### src/rtl/melody_player_ctrl.sv
// Melody playback sequencer: steps the notes-ROM address, times each note in beat
// strobes, inserts articulation gaps and handles start/stop/pause/loop control.
module melody_player_ctrl #(
  parameter int IDX_BW    = 6,
  parameter int SEQ_LEN   = 64,
  parameter int DUR_BW    = 4,
  parameter int GAP_TICKS = 1
) (
  input  logic              clk_i,
  input  logic              rst_i,
  input  logic              strb_i,
  input  logic              start_i,
  input  logic              stop_i,
  input  logic              pause_i,
  input  logic              loop_i,
  input  logic [IDX_BW-1:0] last_idx_i,
  input  logic [DUR_BW-1:0] note_dur_i,
  output logic [IDX_BW-1:0] note_index_o,
  output logic              tone_en_o,
  output logic              busy_o,
  output logic              done_o,
  output logic [2:0]        state_o
);

  typedef enum logic [2:0] {
    S_IDLE   = 3'd0,
    S_LOAD   = 3'd1,
    S_PLAY   = 3'd2,
    S_GAP    = 3'd3,
    S_PAUSED = 3'd4,
    S_DONE   = 3'd5
  } state_t;

  localparam int                GAP_BW    = (GAP_TICKS < 2) ? 1 : $clog2(GAP_TICKS + 1);
  localparam logic [GAP_BW-1:0] GAP_INIT  = GAP_BW'(GAP_TICKS);
  localparam logic [IDX_BW-1:0] IDX_MAX   = IDX_BW'(SEQ_LEN - 1);
  localparam logic [IDX_BW:0]   SEQ_LEN_X = (IDX_BW + 1)'(SEQ_LEN);

  state_t              state_q, state_d, saved_q, saved_d;
  logic [IDX_BW-1:0]   idx_d;
  logic [DUR_BW-1:0]   dur_cnt_q, dur_cnt_d;
  logic [GAP_BW-1:0]   gap_cnt_q, gap_cnt_d;
  logic [IDX_BW-1:0]   last_clamped;
  logic [IDX_BW-1:0]   adv_idx;
  state_t              adv_state;

  // Where the sequence goes once the current note (and its gap) has finished.
  always_comb begin
    last_clamped = ({1'b0, last_idx_i} >= SEQ_LEN_X) ? IDX_MAX : last_idx_i;
    adv_idx      = note_index_o;
    adv_state    = S_LOAD;
    if (note_index_o == last_clamped) begin
      if (loop_i) begin
        adv_idx = '0;
      end else begin
        adv_state = S_DONE;
      end
    end else if (note_index_o == IDX_MAX) begin
      adv_idx = '0;
    end else begin
      adv_idx = note_index_o + 1'b1;
    end
  end

  always_comb begin
    state_d   = state_q;
    saved_d   = saved_q;
    idx_d     = note_index_o;
    dur_cnt_d = dur_cnt_q;
    gap_cnt_d = gap_cnt_q;
    if (stop_i && state_q != S_IDLE) begin
      state_d = S_IDLE;
      idx_d   = '0;
    end else begin
      case (state_q)
        S_IDLE: begin
          if (start_i && !stop_i) begin
            state_d = S_LOAD;
            idx_d   = '0;
          end
        end
        S_LOAD: begin
          dur_cnt_d = (note_dur_i == '0) ? DUR_BW'(1) : note_dur_i;
          state_d   = S_PLAY;
        end
        S_PLAY: begin
          if (pause_i) begin
            state_d = S_PAUSED;
            saved_d = S_PLAY;
          end else if (strb_i) begin
            if (dur_cnt_q == DUR_BW'(1)) begin
              if (GAP_TICKS > 0) begin
                state_d   = S_GAP;
                gap_cnt_d = GAP_INIT;
              end else begin
                state_d = adv_state;
                idx_d   = adv_idx;
              end
            end else begin
              dur_cnt_d = dur_cnt_q - 1'b1;
            end
          end
        end
        S_GAP: begin
          if (pause_i) begin
            state_d = S_PAUSED;
            saved_d = S_GAP;
          end else if (strb_i) begin
            if (gap_cnt_q == GAP_BW'(1)) begin
              state_d = adv_state;
              idx_d   = adv_idx;
            end else begin
              gap_cnt_d = gap_cnt_q - 1'b1;
            end
          end
        end
        S_PAUSED: begin
          if (!pause_i) state_d = saved_q;
        end
        S_DONE:  state_d = S_IDLE;
        default: state_d = S_IDLE;
      endcase
    end
  end

  // Flags are registered from the next state so they line up with state_o.
  always_ff @(posedge clk_i or posedge rst_i) begin
    if (rst_i) begin
      state_q      <= S_IDLE;
      saved_q      <= S_PLAY;
      note_index_o <= '0;
      dur_cnt_q    <= '0;
      gap_cnt_q    <= '0;
      tone_en_o    <= 1'b0;
      busy_o       <= 1'b0;
      done_o       <= 1'b0;
    end else begin
      state_q      <= state_d;
      saved_q      <= saved_d;
      note_index_o <= idx_d;
      dur_cnt_q    <= dur_cnt_d;
      gap_cnt_q    <= gap_cnt_d;
      tone_en_o    <= (state_d == S_PLAY);
      busy_o       <= (state_d == S_LOAD) || (state_d == S_PLAY) ||
                      (state_d == S_GAP)  || (state_d == S_PAUSED);
      done_o       <= (state_d == S_DONE);
    end
  end

  assign state_o = state_q;

endmodule

### config.mk
export PLATFORM = asap7
export DESIGN_NAME = melody_player_ctrl
export DESIGN_NICKNAME = d
export VERILOG_FILES = /design/src/rtl/melody_player_ctrl.sv
export SDC_FILE = /design/constraint.sdc
export NUM_CORES = 1
export LEC_CHECK = 0
export ABC_AREA = 1
export CELL_PAD_IN_SITES_DETAIL_PLACEMENT = 0
export CELL_PAD_IN_SITES_GLOBAL_PLACEMENT = 1
export CORE_UTILIZATION = 44
export CORNER = BC
export DETAILED_ROUTE_END_ITERATION = 12
export DONT_BUFFER_PORTS = 1
export GPL_ROUTABILITY_DRIVEN = 0
export PLACE_DENSITY_LB_ADDON = 0.05
export REMOVE_ABC_BUFFERS = 1
export SETUP_SLACK_MARGIN = 2.0
export SLEW_MARGIN = 20
export SYNTH_ARGS = -nofsm -noshare
export SYNTH_HDL_FRONTEND = slang
export SYNTH_SLANG_ARGS = --single-unit
### constraint.sdc
# times in ps, capacitances in fF
create_clock -name clk_i -period 170 [get_ports clk_i]
set_input_delay 17 -clock clk_i [delete_from_list [all_inputs] [get_ports clk_i]]
set_output_delay 17 -clock clk_i [all_outputs]
set_load 1 [all_outputs]
==> flow_metrics.env, run 1 <==
export IMPL_status="complete, but fails checks"
export IMPL_failed_checks="negative setup slack"
export IMPL_yosys_warnings=1
export IMPL_die_w_um=8.94
export IMPL_routedWlPerCell_um=1.35
export IMPL_power_leakage_nw=17.4
export IMPL_critPathMostFrequentCell="NAND2x1"
export IMPL_utilization_pct=60.1
export IMPL_dp_hpwl_um=313
export IMPL_finalSetupTns_ps=-124
export IMPL_max_freq_mhz=5360
export IMPL_rows=25
export IMPL_path_clk_slew_ps=24
export IMPL_pwr_share_clk_pct=11.1
export IMPL_power_share_sequential_pct=22.0
export IMPL_ys_seq_elements=18
export IMPL_crit_chain="BUFx3, AND3x4, NOR2x2, INVx3, AND3x2, AOI21x1, NAND2x1, NAND2x1"
export IMPL_numClockSinks=18
export IMPL_cp_end_kind="register"
export IMPL_hold_path_class="in2reg"
export IMPL_cts_tree="done"
export IMPL_maxSlewHeadroom_pct=64.8
export IMPL_grt_max_degree=19
export IMPL_numCtsBuffers=3
export IMPL_drive_gt1_share_pct=41.9
export IMPL_coreArea_sq_um=46.7
export IMPL_crit_type="reg2reg"
export IMPL_setup_viol=13
export IMPL_drv_slew=0
export IMPL_slowest_delay_ps=49
export IMPL_critPathSlowestCell="DFFASRHQNx1"
export IMPL_total_power_w=0.000910
export IMPL_start_kind="register"
export IMPL_worst_slack_ps=-16.5
export IMPL_peakVddDrop_v=0.00719
export IMPL_fin_crit_ps=187
export IMPL_htreeDepth=1
export IMPL_cp_max_fo=6
export IMPL_grt_overflow_total=0
export IMPL_postPlaceCellArea_sq_um=26.4
export IMPL_syn_cell_area_sq_um=21.2
export IMPL_firstDrtPassIters=2
export IMPL_cts_root_buf="BUFx2"
export IMPL_hold_start="note_dur_i[2]"
export IMPL_via_per_inst=5.49
export IMPL_rsz0062_at_grt="true"
export IMPL_timing_hold_violations_final=0
export IMPL_grt_pass1_vias=1530
export IMPL_clk_latency_ps=33
export IMPL_cp_required_ps=191
export IMPL_die_h_um=8.94
export IMPL_grt_pass1_wl_um=642
export IMPL_n_antenna_cell=0
export IMPL_r2r_start="state_o[1]"
export IMPL_multi_input_area_sq_um=13.2
export IMPL_drtAntennaViolNets=0
export IMPL_drt_iter0_markers=16
export IMPL_die_area_sq_um=80.0
export IMPL_ios=29
export IMPL_num_vias=1520
export IMPL_area_growth_pct=32.1
export IMPL_n_fill_cell=267
export IMPL_syn_area_per_cell_sq_um=0.129
export IMPL_start_util_pct=45.5
export IMPL_power_density_nw_per_um2=32500
export IMPL_worstSetupStartpoint="state_o[1]"
export IMPL_dp_slack_ps=-16.9
export IMPL_pwr_share_comb_pct=66.9
export IMPL_fin_nets=245
export IMPL_port_buffers=0
export IMPL_drc_errors=0
export IMPL_synth_cells=165
export IMPL_clock_tree_buffer_depth=2
export IMPL_cap_violations=0
export IMPL_p_switching_w=0.000378
export IMPL_fin_crit_sh_pct=110
export IMPL_synth_seq_area_share_pct=32.2
export IMPL_ys_types=28
export IMPL_track_usage_pct=6.34
export IMPL_regArea_sq_um=6.82
export IMPL_p_int_w=0.000532
export IMPL_final_cell_area_sq_um=28.0
export IMPL_final_setup_skew_ps=2.68
export IMPL_arrival_ps=207
export IMPL_p_sw_share_pct=41.6
export IMPL_finalWirelength_um=374
export IMPL_max_slew_worst_pin_slew_ps=113
final timing paths:
check | endpoint | slack (ps) | cells past startpoint
setup / recovery | note_index_o[1] | -17 | 8
hold / removal | dur_cnt_q[0] | 1 | 3
setup reg to reg | note_index_o[1] | -17 | 8
hold reg to reg | gap_cnt_q | 38 | 1
max in group asynchronous | dur_cnt_q[3] | 143 | 2
min in group asynchronous | done_o | 7 | 2
per-stage QoR:
step / hold WS, ps / cells
4_1_cts: 0.332 / 275
3_5_place_dp: 33.1 / 265
2_1_floorplan: 27.0 / 180
6_report: 1.08 / 277
5_1_grt: 0.560 / 277
3_3_place_gp: 33.2 / 265
area by class of cell:
cell class / instances / area share [%]
Clock buffer: 4 / 1.40
Multi-Input combinational cell: 116 / 47.0
Tie cell: 18 / 2.81
Inverter: 28 / 5.20
Tap cell: 50 / 5.20
Timing Repair Buffer: 43 / 14.0
Sequential cell: 18 / 24.3
registers in the layout, indices dropped and copies added, names as in the netlist:
register      count
dur_cnt_q         4
gap_cnt_q         1
tone_en_o         1
saved_q           1
busy_o            1
done_o            1
state_o           3
note_index_o      6
routing by layer:
metal	global-route usage, %	routed length [um]
M7	0	0
M6	0	0
M5	2.42	19
M4	1.89	26
M3	13.2	179
M2	13.2	148
critical path, delay by kind of cell, from the launching register on:
kind	cells	cell delay (ps)
compound gates	1	26
buf+inv	2	28
flops	1	49
simple gates	5	69
cell usage in the layout, fill, tap and decap left out, types with 5 or more instances in the layout:
cell / netlist / routed
AND2x2: 6 / 6
BUFx3: 0 / 34
INVx2: 4 / 5
AOI21x1: 7 / 7
XOR2x2: 11 / 11
AO21x1: 5 / 5
DFFASRHQNx1: 18 / 18
BUFx2: 0 / 8
OAI21x1: 14 / 14
NAND2x1: 31 / 28
INVx1: 19 / 18
TIEHIx1: 1 / 18
NOR2x1: 12 / 11
timing repair:
action | in CTS | in global routing
hold buffers | 5 | 0
setup buffers | 1 | 2
endpoints found under the setup margin | 14 | 16
gates cloned | 0 | 0
hold endpoints to repair | 22 | 0
gates resized for setup | 5 | 3
pin swaps | 17 | 7
kinds of logic after synthesis:
kind of cell / count (synthesis) / share of synthesized area (%)
other: 1 / 0.206
flip-flops: 18 / 32.2
AO/OA/AOI/OAI: 31 / 16.1
XOR/XNOR: 12 / 9.07
AND/OR/NAND/NOR: 73 / 34.4
buffers and inverters: 30 / 8.04
power by group through the flow:
stage	sequential (W)	clock (W)	combinational, W
final	0.000200	0.000101	0.000609
after global routing	0.000203	0.000107	0.000637
after CTS	0.000203	0.000103	0.000585
after detailed placement	0.000206	0	0.000542
after global placement	0.000206	0	0.000539
after floorplan	0.000220	0	0.000370
synth_stat cells, drive strengths merged:
master	instances	area, sq um
XNOR2	1	0.160
NAND2	32	2.86
OA21	4	0.408
NOR3	4	0.642
INV	28	1.44
OR2	3	0.262
TIEHI	1	0.0437
OR3	2	0.175
XOR2	11	1.76
AOI21	7	0.816
OAI21	14	1.63
NAND3	2	0.321
AO21	5	0.437
NOR2	14	1.34
AND4	2	0.204
DFFASRHQN	18	6.82
AO32	1	0.117
AND2	6	0.525
BUF	2	0.262
AND3	8	0.977
Note: power is estimated with default switching activity, not from simulation.
==> inputs of run 2 (changes only) <==
--- a/config.mk
+++ b/config.mk
@@ -5,9 +5,9 @@
 export SDC_FILE = /design/constraint.sdc
 export NUM_CORES = 1
 export LEC_CHECK = 0
-export ABC_AREA = 1
 export CELL_PAD_IN_SITES_DETAIL_PLACEMENT = 0
 export CELL_PAD_IN_SITES_GLOBAL_PLACEMENT = 1
+export CORE_MARGIN = 3
 export CORE_UTILIZATION = 44
 export CORNER = BC
 export DETAILED_ROUTE_END_ITERATION = 12
==> run 2 against run 1 <==
  * Sequential share of layout area grew 1.9 points
  * Flip-flop and latch count unchanged
  * Cell area down 7.2%
  * The flow still finishes with violations (negative setup slack)
  * Clock skew shrank 0.17 ps
  * Final cell count is 6.5% lower
  * Worst setup slack worse by 16 ps
  * Combinational power down 59%
==> flow_metrics.env, run 2 <==
export IMPL_start_kind="register"
export IMPL_dp_hpwl_um=392
export IMPL_fin_nets=229
export IMPL_drtAntennaViolNets=0
export IMPL_reg2regPathDepth=7
export IMPL_synth_async_reset_ratio_pct=100
export IMPL_numCtsBuffers=3
export IMPL_htreeDepth=1
export IMPL_hold_path_class="in2reg"
export IMPL_num_vias=1701
export IMPL_cts_tree="done"
export IMPL_regArea_sq_um=6.82
export IMPL_final_cells=259
export IMPL_synth_comb_area_leader="simple AND/OR/NAND/NOR gates"
export IMPL_r2r_slack_ps=-32
export IMPL_fin_crit_ps=202
export IMPL_syn_area_per_cell_sq_um=0.133
export IMPL_max_freq_mhz=4950
export IMPL_synth_top_area_share_pct=34.3
export IMPL_cp_max_fo=6
export IMPL_coreArea_sq_um=43.4
export IMPL_synth_area_leader_cell="DFFASRHQNx1"
export IMPL_rsz0062_at_grt="true"
export IMPL_synth_most_common_cell="INVx1"
export IMPL_max_slew_worst_pin_slew_ps=112
export IMPL_status="complete, but fails checks"
export IMPL_grt_pass1_vias=1540
export IMPL_synth_compound_area_share_pct=24.0
export IMPL_n_fill_cell=237
export IMPL_die_h_um=12.7
export IMPL_synth_cells=149
export IMPL_routedWlPerCell_um=1.90
export IMPL_track_usage_pct=3.69
export IMPL_ios=29
export IMPL_largest_register="note_index_o"
export IMPL_timing_hold_violations_final=0
export IMPL_synthFlopType="DFFASRHQNx1"
export IMPL_area_growth_pct=30.7
export IMPL_multi_input_area_sq_um=11.3
export IMPL_n_antenna_cell=0
export IMPL_yosys_warnings=1
export IMPL_r2r_end="note_index_o[5]"
export IMPL_synth_simple_area_share_pct=25.6
export IMPL_crit_path_end="note_index_o[5]"
export IMPL_die_area_sq_um=162
export IMPL_utilization_pct=59.9
export IMPL_maxSlewHeadroom_pct=65.1
export IMPL_final_cell_mix="BUFx3, INVx1, DFFASRHQNx1, TIEHIx1, BUFx2"
export IMPL_via_per_inst=6.57
export IMPL_die_w_um=12.7
export IMPL_worstSetupStartpoint="state_o[2]"
export IMPL_clock_tree_buffer_depth=2
export IMPL_dp_cells=238
export IMPL_drc_errors=0
export IMPL_largest_reg_flops=6
export IMPL_firstDrtPassIters=4
export IMPL_final_setup_skew_ps=2.51
export IMPL_synthXorXnorAreaFrac_pct=6.45
export IMPL_cp_end_kind="register"
export IMPL_clk_latency_ps=34
export IMPL_cp_required_ps=201
export IMPL_drive_gt1_share_pct=43.6
export IMPL_start_util_pct=45.8
export IMPL_setup_viol=16
export IMPL_cap_violations=0
export IMPL_cts_root_buf="BUFx2"
export IMPL_port_buffers=0
export IMPL_ys_types=34
export IMPL_rows=24
export IMPL_peakVddDrop_v=0.00445
export IMPL_fin_crit_sh_pct=119
export IMPL_hold_ws_ps=1.28
export IMPL_finalWirelength_um=492
export IMPL_synth_area_leaders="DFFASRHQNx1, INVx1, OA211x2"
export IMPL_failed_checks="negative setup slack"
export IMPL_netlist_top_cells_count="INVx1, DFFASRHQNx1, OR3x1"
export IMPL_grt_pass1_wl_um=773
export IMPL_drt_iter0_markers=41
export IMPL_syn_cell_area_sq_um=19.9
export IMPL_power_leakage_nw=15.8
export IMPL_r2r_start="state_o[2]"
export IMPL_arrival_ps=233
export IMPL_final_common_cell="BUFx3"
export IMPL_synthAdderAreaFrac_pct=0
export IMPL_grt_max_degree=19
export IMPL_path_clk_slew_ps=23
export IMPL_grt_overflow_total=0
export IMPL_ys_seq_elements=18
export IMPL_crit_type="reg2reg"
export IMPL_drv_slew=0
export IMPL_power_density_nw_per_um2=20500
export IMPL_finalSetupTns_ps=-368
export IMPL_synth_seq_area_share_pct=34.3
export IMPL_worst_slack_ps=-32.2
export IMPL_dp_slack_ps=-35.7
export IMPL_numClockSinks=18
[run 2: power by group]
part / total, W / internal, W / switching [W]
Clock: 0.000101 / 0.0000503 / 0.0000507
Sequential: 0.000181 / 0.000160 / 0.0000214
Combinational: 0.000251 / 0.000132 / 0.000120
[run 2: cell families after synthesis]
kind of cell    count (synthesis)
compound gates                 40
flops                          18
simple gates                   51
xor+xnor                        8
other cells                     1
buf+inv                        31
[run 2: worst max-delay path, cell delays in order (launching register included)]
cell and delay, ps:
DFFASRHQNx1 49, BUFx3 18, INVx3 5, OR5x1 31, AO32x2 36, BUFx3 18, OR3x1 19, AO32x1 22
[run 2: worst min path at each step]
| stage | from | end | slack, ps | cells after the start |
|---|---|---|---|---|
| after floorplan | stop_i | state_o[1] | 15 | 1 |
| after global placement | stop_i | state_o[1] | 17 | 1 |
| after detailed placement | stop_i | state_o[1] | 18 | 1 |
| after CTS | note_dur_i[0] | dur_cnt_q[0] | 0.3 | 3 |
| after global routing | note_dur_i[0] | dur_cnt_q[0] | 0.6 | 3 |
| final | note_dur_i[0] | dur_cnt_q[0] | 1 | 3 |
[run 2: timing repair]
action,CTS,global route
gates cloned,1,0
pin swaps,17,10
resized for setup,5,3
endpoints found under the setup margin,16,17
hold buffers,6,1
hold endpoints to repair,24,2
setup buffers,7,3
[run 2: layout make-up]
type / instances / area share (%)
Timing Repair Buffer: 48 / 16.2
Sequential cell: 18 / 26.2
Inverter: 23 / 4.15
Tap cell: 48 / 5.38
Multi-Input combinational cell: 100 / 43.5
Clock buffer: 4 / 1.51
Tie cell: 18 / 3.03
[run 2: stage by stage]
stage / instance area [sq um] / total power (W)
floorplan: 19.8 / 0.000343
global placement: 24.0 / 0.000416
detailed placement: 24.0 / 0.000418
CTS: 25.7 / 0.000531
global route: 26.0 / 0.000555
finish: 26.0 / 0.000534
[run 2: routing by layer]
layer	global-route usage (%)	vias up	part of all wire, %	wire (um)
M1	-	634	-	-
M2	7.78	927	37	182
M3	6.71	116	45	222
M4	2.09	24	12	60
M5	1.51	0	5.3	26
M6	0	0	0	0
M7	0	-	0	0
==> inputs of run 3 (changes only) <==
==> constraint.sdc (replaced) <==
# times in ps, capacitances in fF
create_clock -name clk_i -period 170 [get_ports clk_i]
set_input_delay 34 -clock clk_i [delete_from_list [all_inputs] [get_ports clk_i]]
set_output_delay 34 -clock clk_i [all_outputs]
set_load 1 [all_outputs]
==> run 3 against run 2 <==
  * The run still ends with negative setup slack unresolved
  * Critical path depth down 1
  * Sequential power about the same
  * Maximum frequency up 0.97%
  * Wire length up 4.5%
  * Highest routed layer unchanged
  * Register-to-register slack better by 2 ps
  * Non-clock buffer count down 5
  * Clock skew up 0.42 ps
  * First-iteration DRC count up 22%
  * Worst setup slack better by 1.9 ps
==> flow_metrics.env, run 3 (synthesized netlist as in run 2, its figures left out) <==
export IMPL_arrival_ps=233
export IMPL_fin_crit_sh_pct=118
export IMPL_status="complete, but fails checks"
export IMPL_reg2regPathDepth=6
export IMPL_numClockSinks=18
export IMPL_rows=24
export IMPL_peakVddDrop_v=0.00358
export IMPL_grt_overflow_total=0
export IMPL_grt_pass1_wl_um=799
export IMPL_largest_register="note_index_o"
export IMPL_clk_latency_ps=34
export IMPL_drt_m2_wl_um=194
export IMPL_drv_slew=0
export IMPL_final_setup_skew_ps=2.93
export IMPL_die_w_um=12.7
export IMPL_drtAntennaViolNets=0
export IMPL_dp_cells=239
export IMPL_clock_tree_buffer_depth=2
export IMPL_fin_nets=224
export IMPL_worst_slack_ps=-30.3
export IMPL_die_area_sq_um=162
export IMPL_wl_m3_um=233
export IMPL_final_cell_mix="BUFx3, INVx1, DFFASRHQNx1, TIEHIx1, OR3x1"
export IMPL_crit_type="reg2reg"
export IMPL_ios=29
export IMPL_numCtsBuffers=3
export IMPL_drt_iter0_markers=50
export IMPL_cp_required_ps=203
export IMPL_grt_max_degree=19
export IMPL_timing_hold_violations_final=0
export IMPL_num_vias=1598
export IMPL_worstHoldPathCells=2
export IMPL_r2r_start="note_index_o[2]"
export IMPL_cts_tree="done"
export IMPL_track_usage_pct=3.81
export IMPL_max_freq_mhz=4990
export IMPL_cp_end_kind="register"
export IMPL_finalWirelength_um=514
export IMPL_start_util_pct=45.8
export IMPL_setup_viol=16
export IMPL_area_growth_pct=29.5
export IMPL_cp_max_fo=3
export IMPL_rsz0062_at_grt="true"
export IMPL_path_clk_slew_ps=25
export IMPL_port_buffers=0
export IMPL_start_kind="register"
export IMPL_dr_wl_m4_um=56
export IMPL_hold_path_class="in2reg"
export IMPL_routedWlPerCell_um=2.02
export IMPL_cts_root_buf="BUFx2"
export IMPL_max_slew_worst_pin_slew_ps=116
export IMPL_die_h_um=12.7
export IMPL_final_common_cell="BUFx3"
export IMPL_coreArea_sq_um=43.4
export IMPL_largest_reg_flops=6
export IMPL_fin_crit_ps=200
export IMPL_htreeDepth=1
export IMPL_hold_path_end="state_o[2]"
export IMPL_grt_pass1_vias=1573
export IMPL_hold_start="pause_i"
export IMPL_power_density_nw_per_um2=20900
export IMPL_drive_gt1_share_pct=42.2
export IMPL_via_per_inst=6.29
export IMPL_power_leakage_nw=15.8
export IMPL_r2r_slack_ps=-30
export IMPL_cap_violations=0
export IMPL_n_antenna_cell=0
export IMPL_drc_errors=0
export IMPL_maxSlewHeadroom_pct=63.6
export IMPL_final_cells=254
export IMPL_dp_hpwl_um=404
export IMPL_firstDrtPassIters=4
export IMPL_failed_checks="negative setup slack"
export IMPL_r2r_end="note_index_o[3]"
export IMPL_dp_slack_ps=-37.0
export IMPL_n_fill_cell=254
==> run 3: how the worst max path moves through the flow <==
stage               startpoint               to  slack [ps]  depth (start not counted)
6_report       note_index_o[2]  note_index_o[3]         -30                          6
3_5_place_dp        state_o[2]  note_index_o[4]         -37                          6
2_1_floorplan       state_o[1]  note_index_o[3]         -47                          5
3_3_place_gp        state_o[2]  note_index_o[5]         -34                          6
5_1_grt        note_index_o[2]  note_index_o[3]         -34                          6
4_1_cts        note_index_o[2]           busy_o         -30                          5
==> run 3: layout make-up <==
cell class | instances | area, sq um | area share (%)
clock buffers | 4 | 0.394 | 1.53
inverters | 23 | 1.08 | 4.19
multi-input cells | 100 | 11.3 | 43.9
flip-flops and latches | 18 | 6.82 | 26.5
well taps | 48 | 1.40 | 5.43
tie cells | 18 | 0.787 | 3.06
repair buffers | 43 | 3.98 | 15.4
==> run 3: power breakdown <==
| part | switching (W) | internal [W] |
|---|---|---|
| Combinational | 0.000120 | 0.000132 |
| Clock | 0.0000533 | 0.0000504 |
| Sequential | 0.0000215 | 0.000160 |
==> run 3: worst max-delay path, cell delays in order (launching register included) <==
cell and delay, ps:
DFFASRHQNx1 47, BUFx3 18, OR4x1 31, OR3x1 23, OA211x2 27, OR3x1 22
AO33x2 29
==> run 3: stage by stage <==
stage	hold WS [ps]	utilization [%]	total power [W]	TNS (ps)	area (sq um)
2_1_floorplan	32.4	-	0.000343	-399	19.8
6_report	4.95	59.4	0.000538	-333	25.8
3_3_place_gp	34.3	55.5	0.000417	-374	24.1
5_1_grt	3.92	59.4	0.000557	-412	25.8
3_5_place_dp	35.3	55.5	0.000419	-405	24.1
4_1_cts	5.58	58.9	0.000535	-312	25.6
==> run 3: timing repair <==
| action | CTS | global route |
|---|---|---|
| hold buffers | 1 | 0 |
| setup buffers | 9 | 1 |
| gates cloned | 1 | 0 |
| gates resized for setup | 5 | 5 |
| hold endpoints to repair | 1 | 0 |
| setup endpoints to repair | 18 | 19 |
| pin swaps | 19 | 13 |
==> run 3: routing by layer <==
metal	vias up	part of all wire, %	global-route usage (%)
M1	624	-	-
M2	879	38	8.13
M3	79	45	7.01
M4	16	11	1.94
M5	0	5.6	1.58
M6	0	0	0
M7	-	0	0
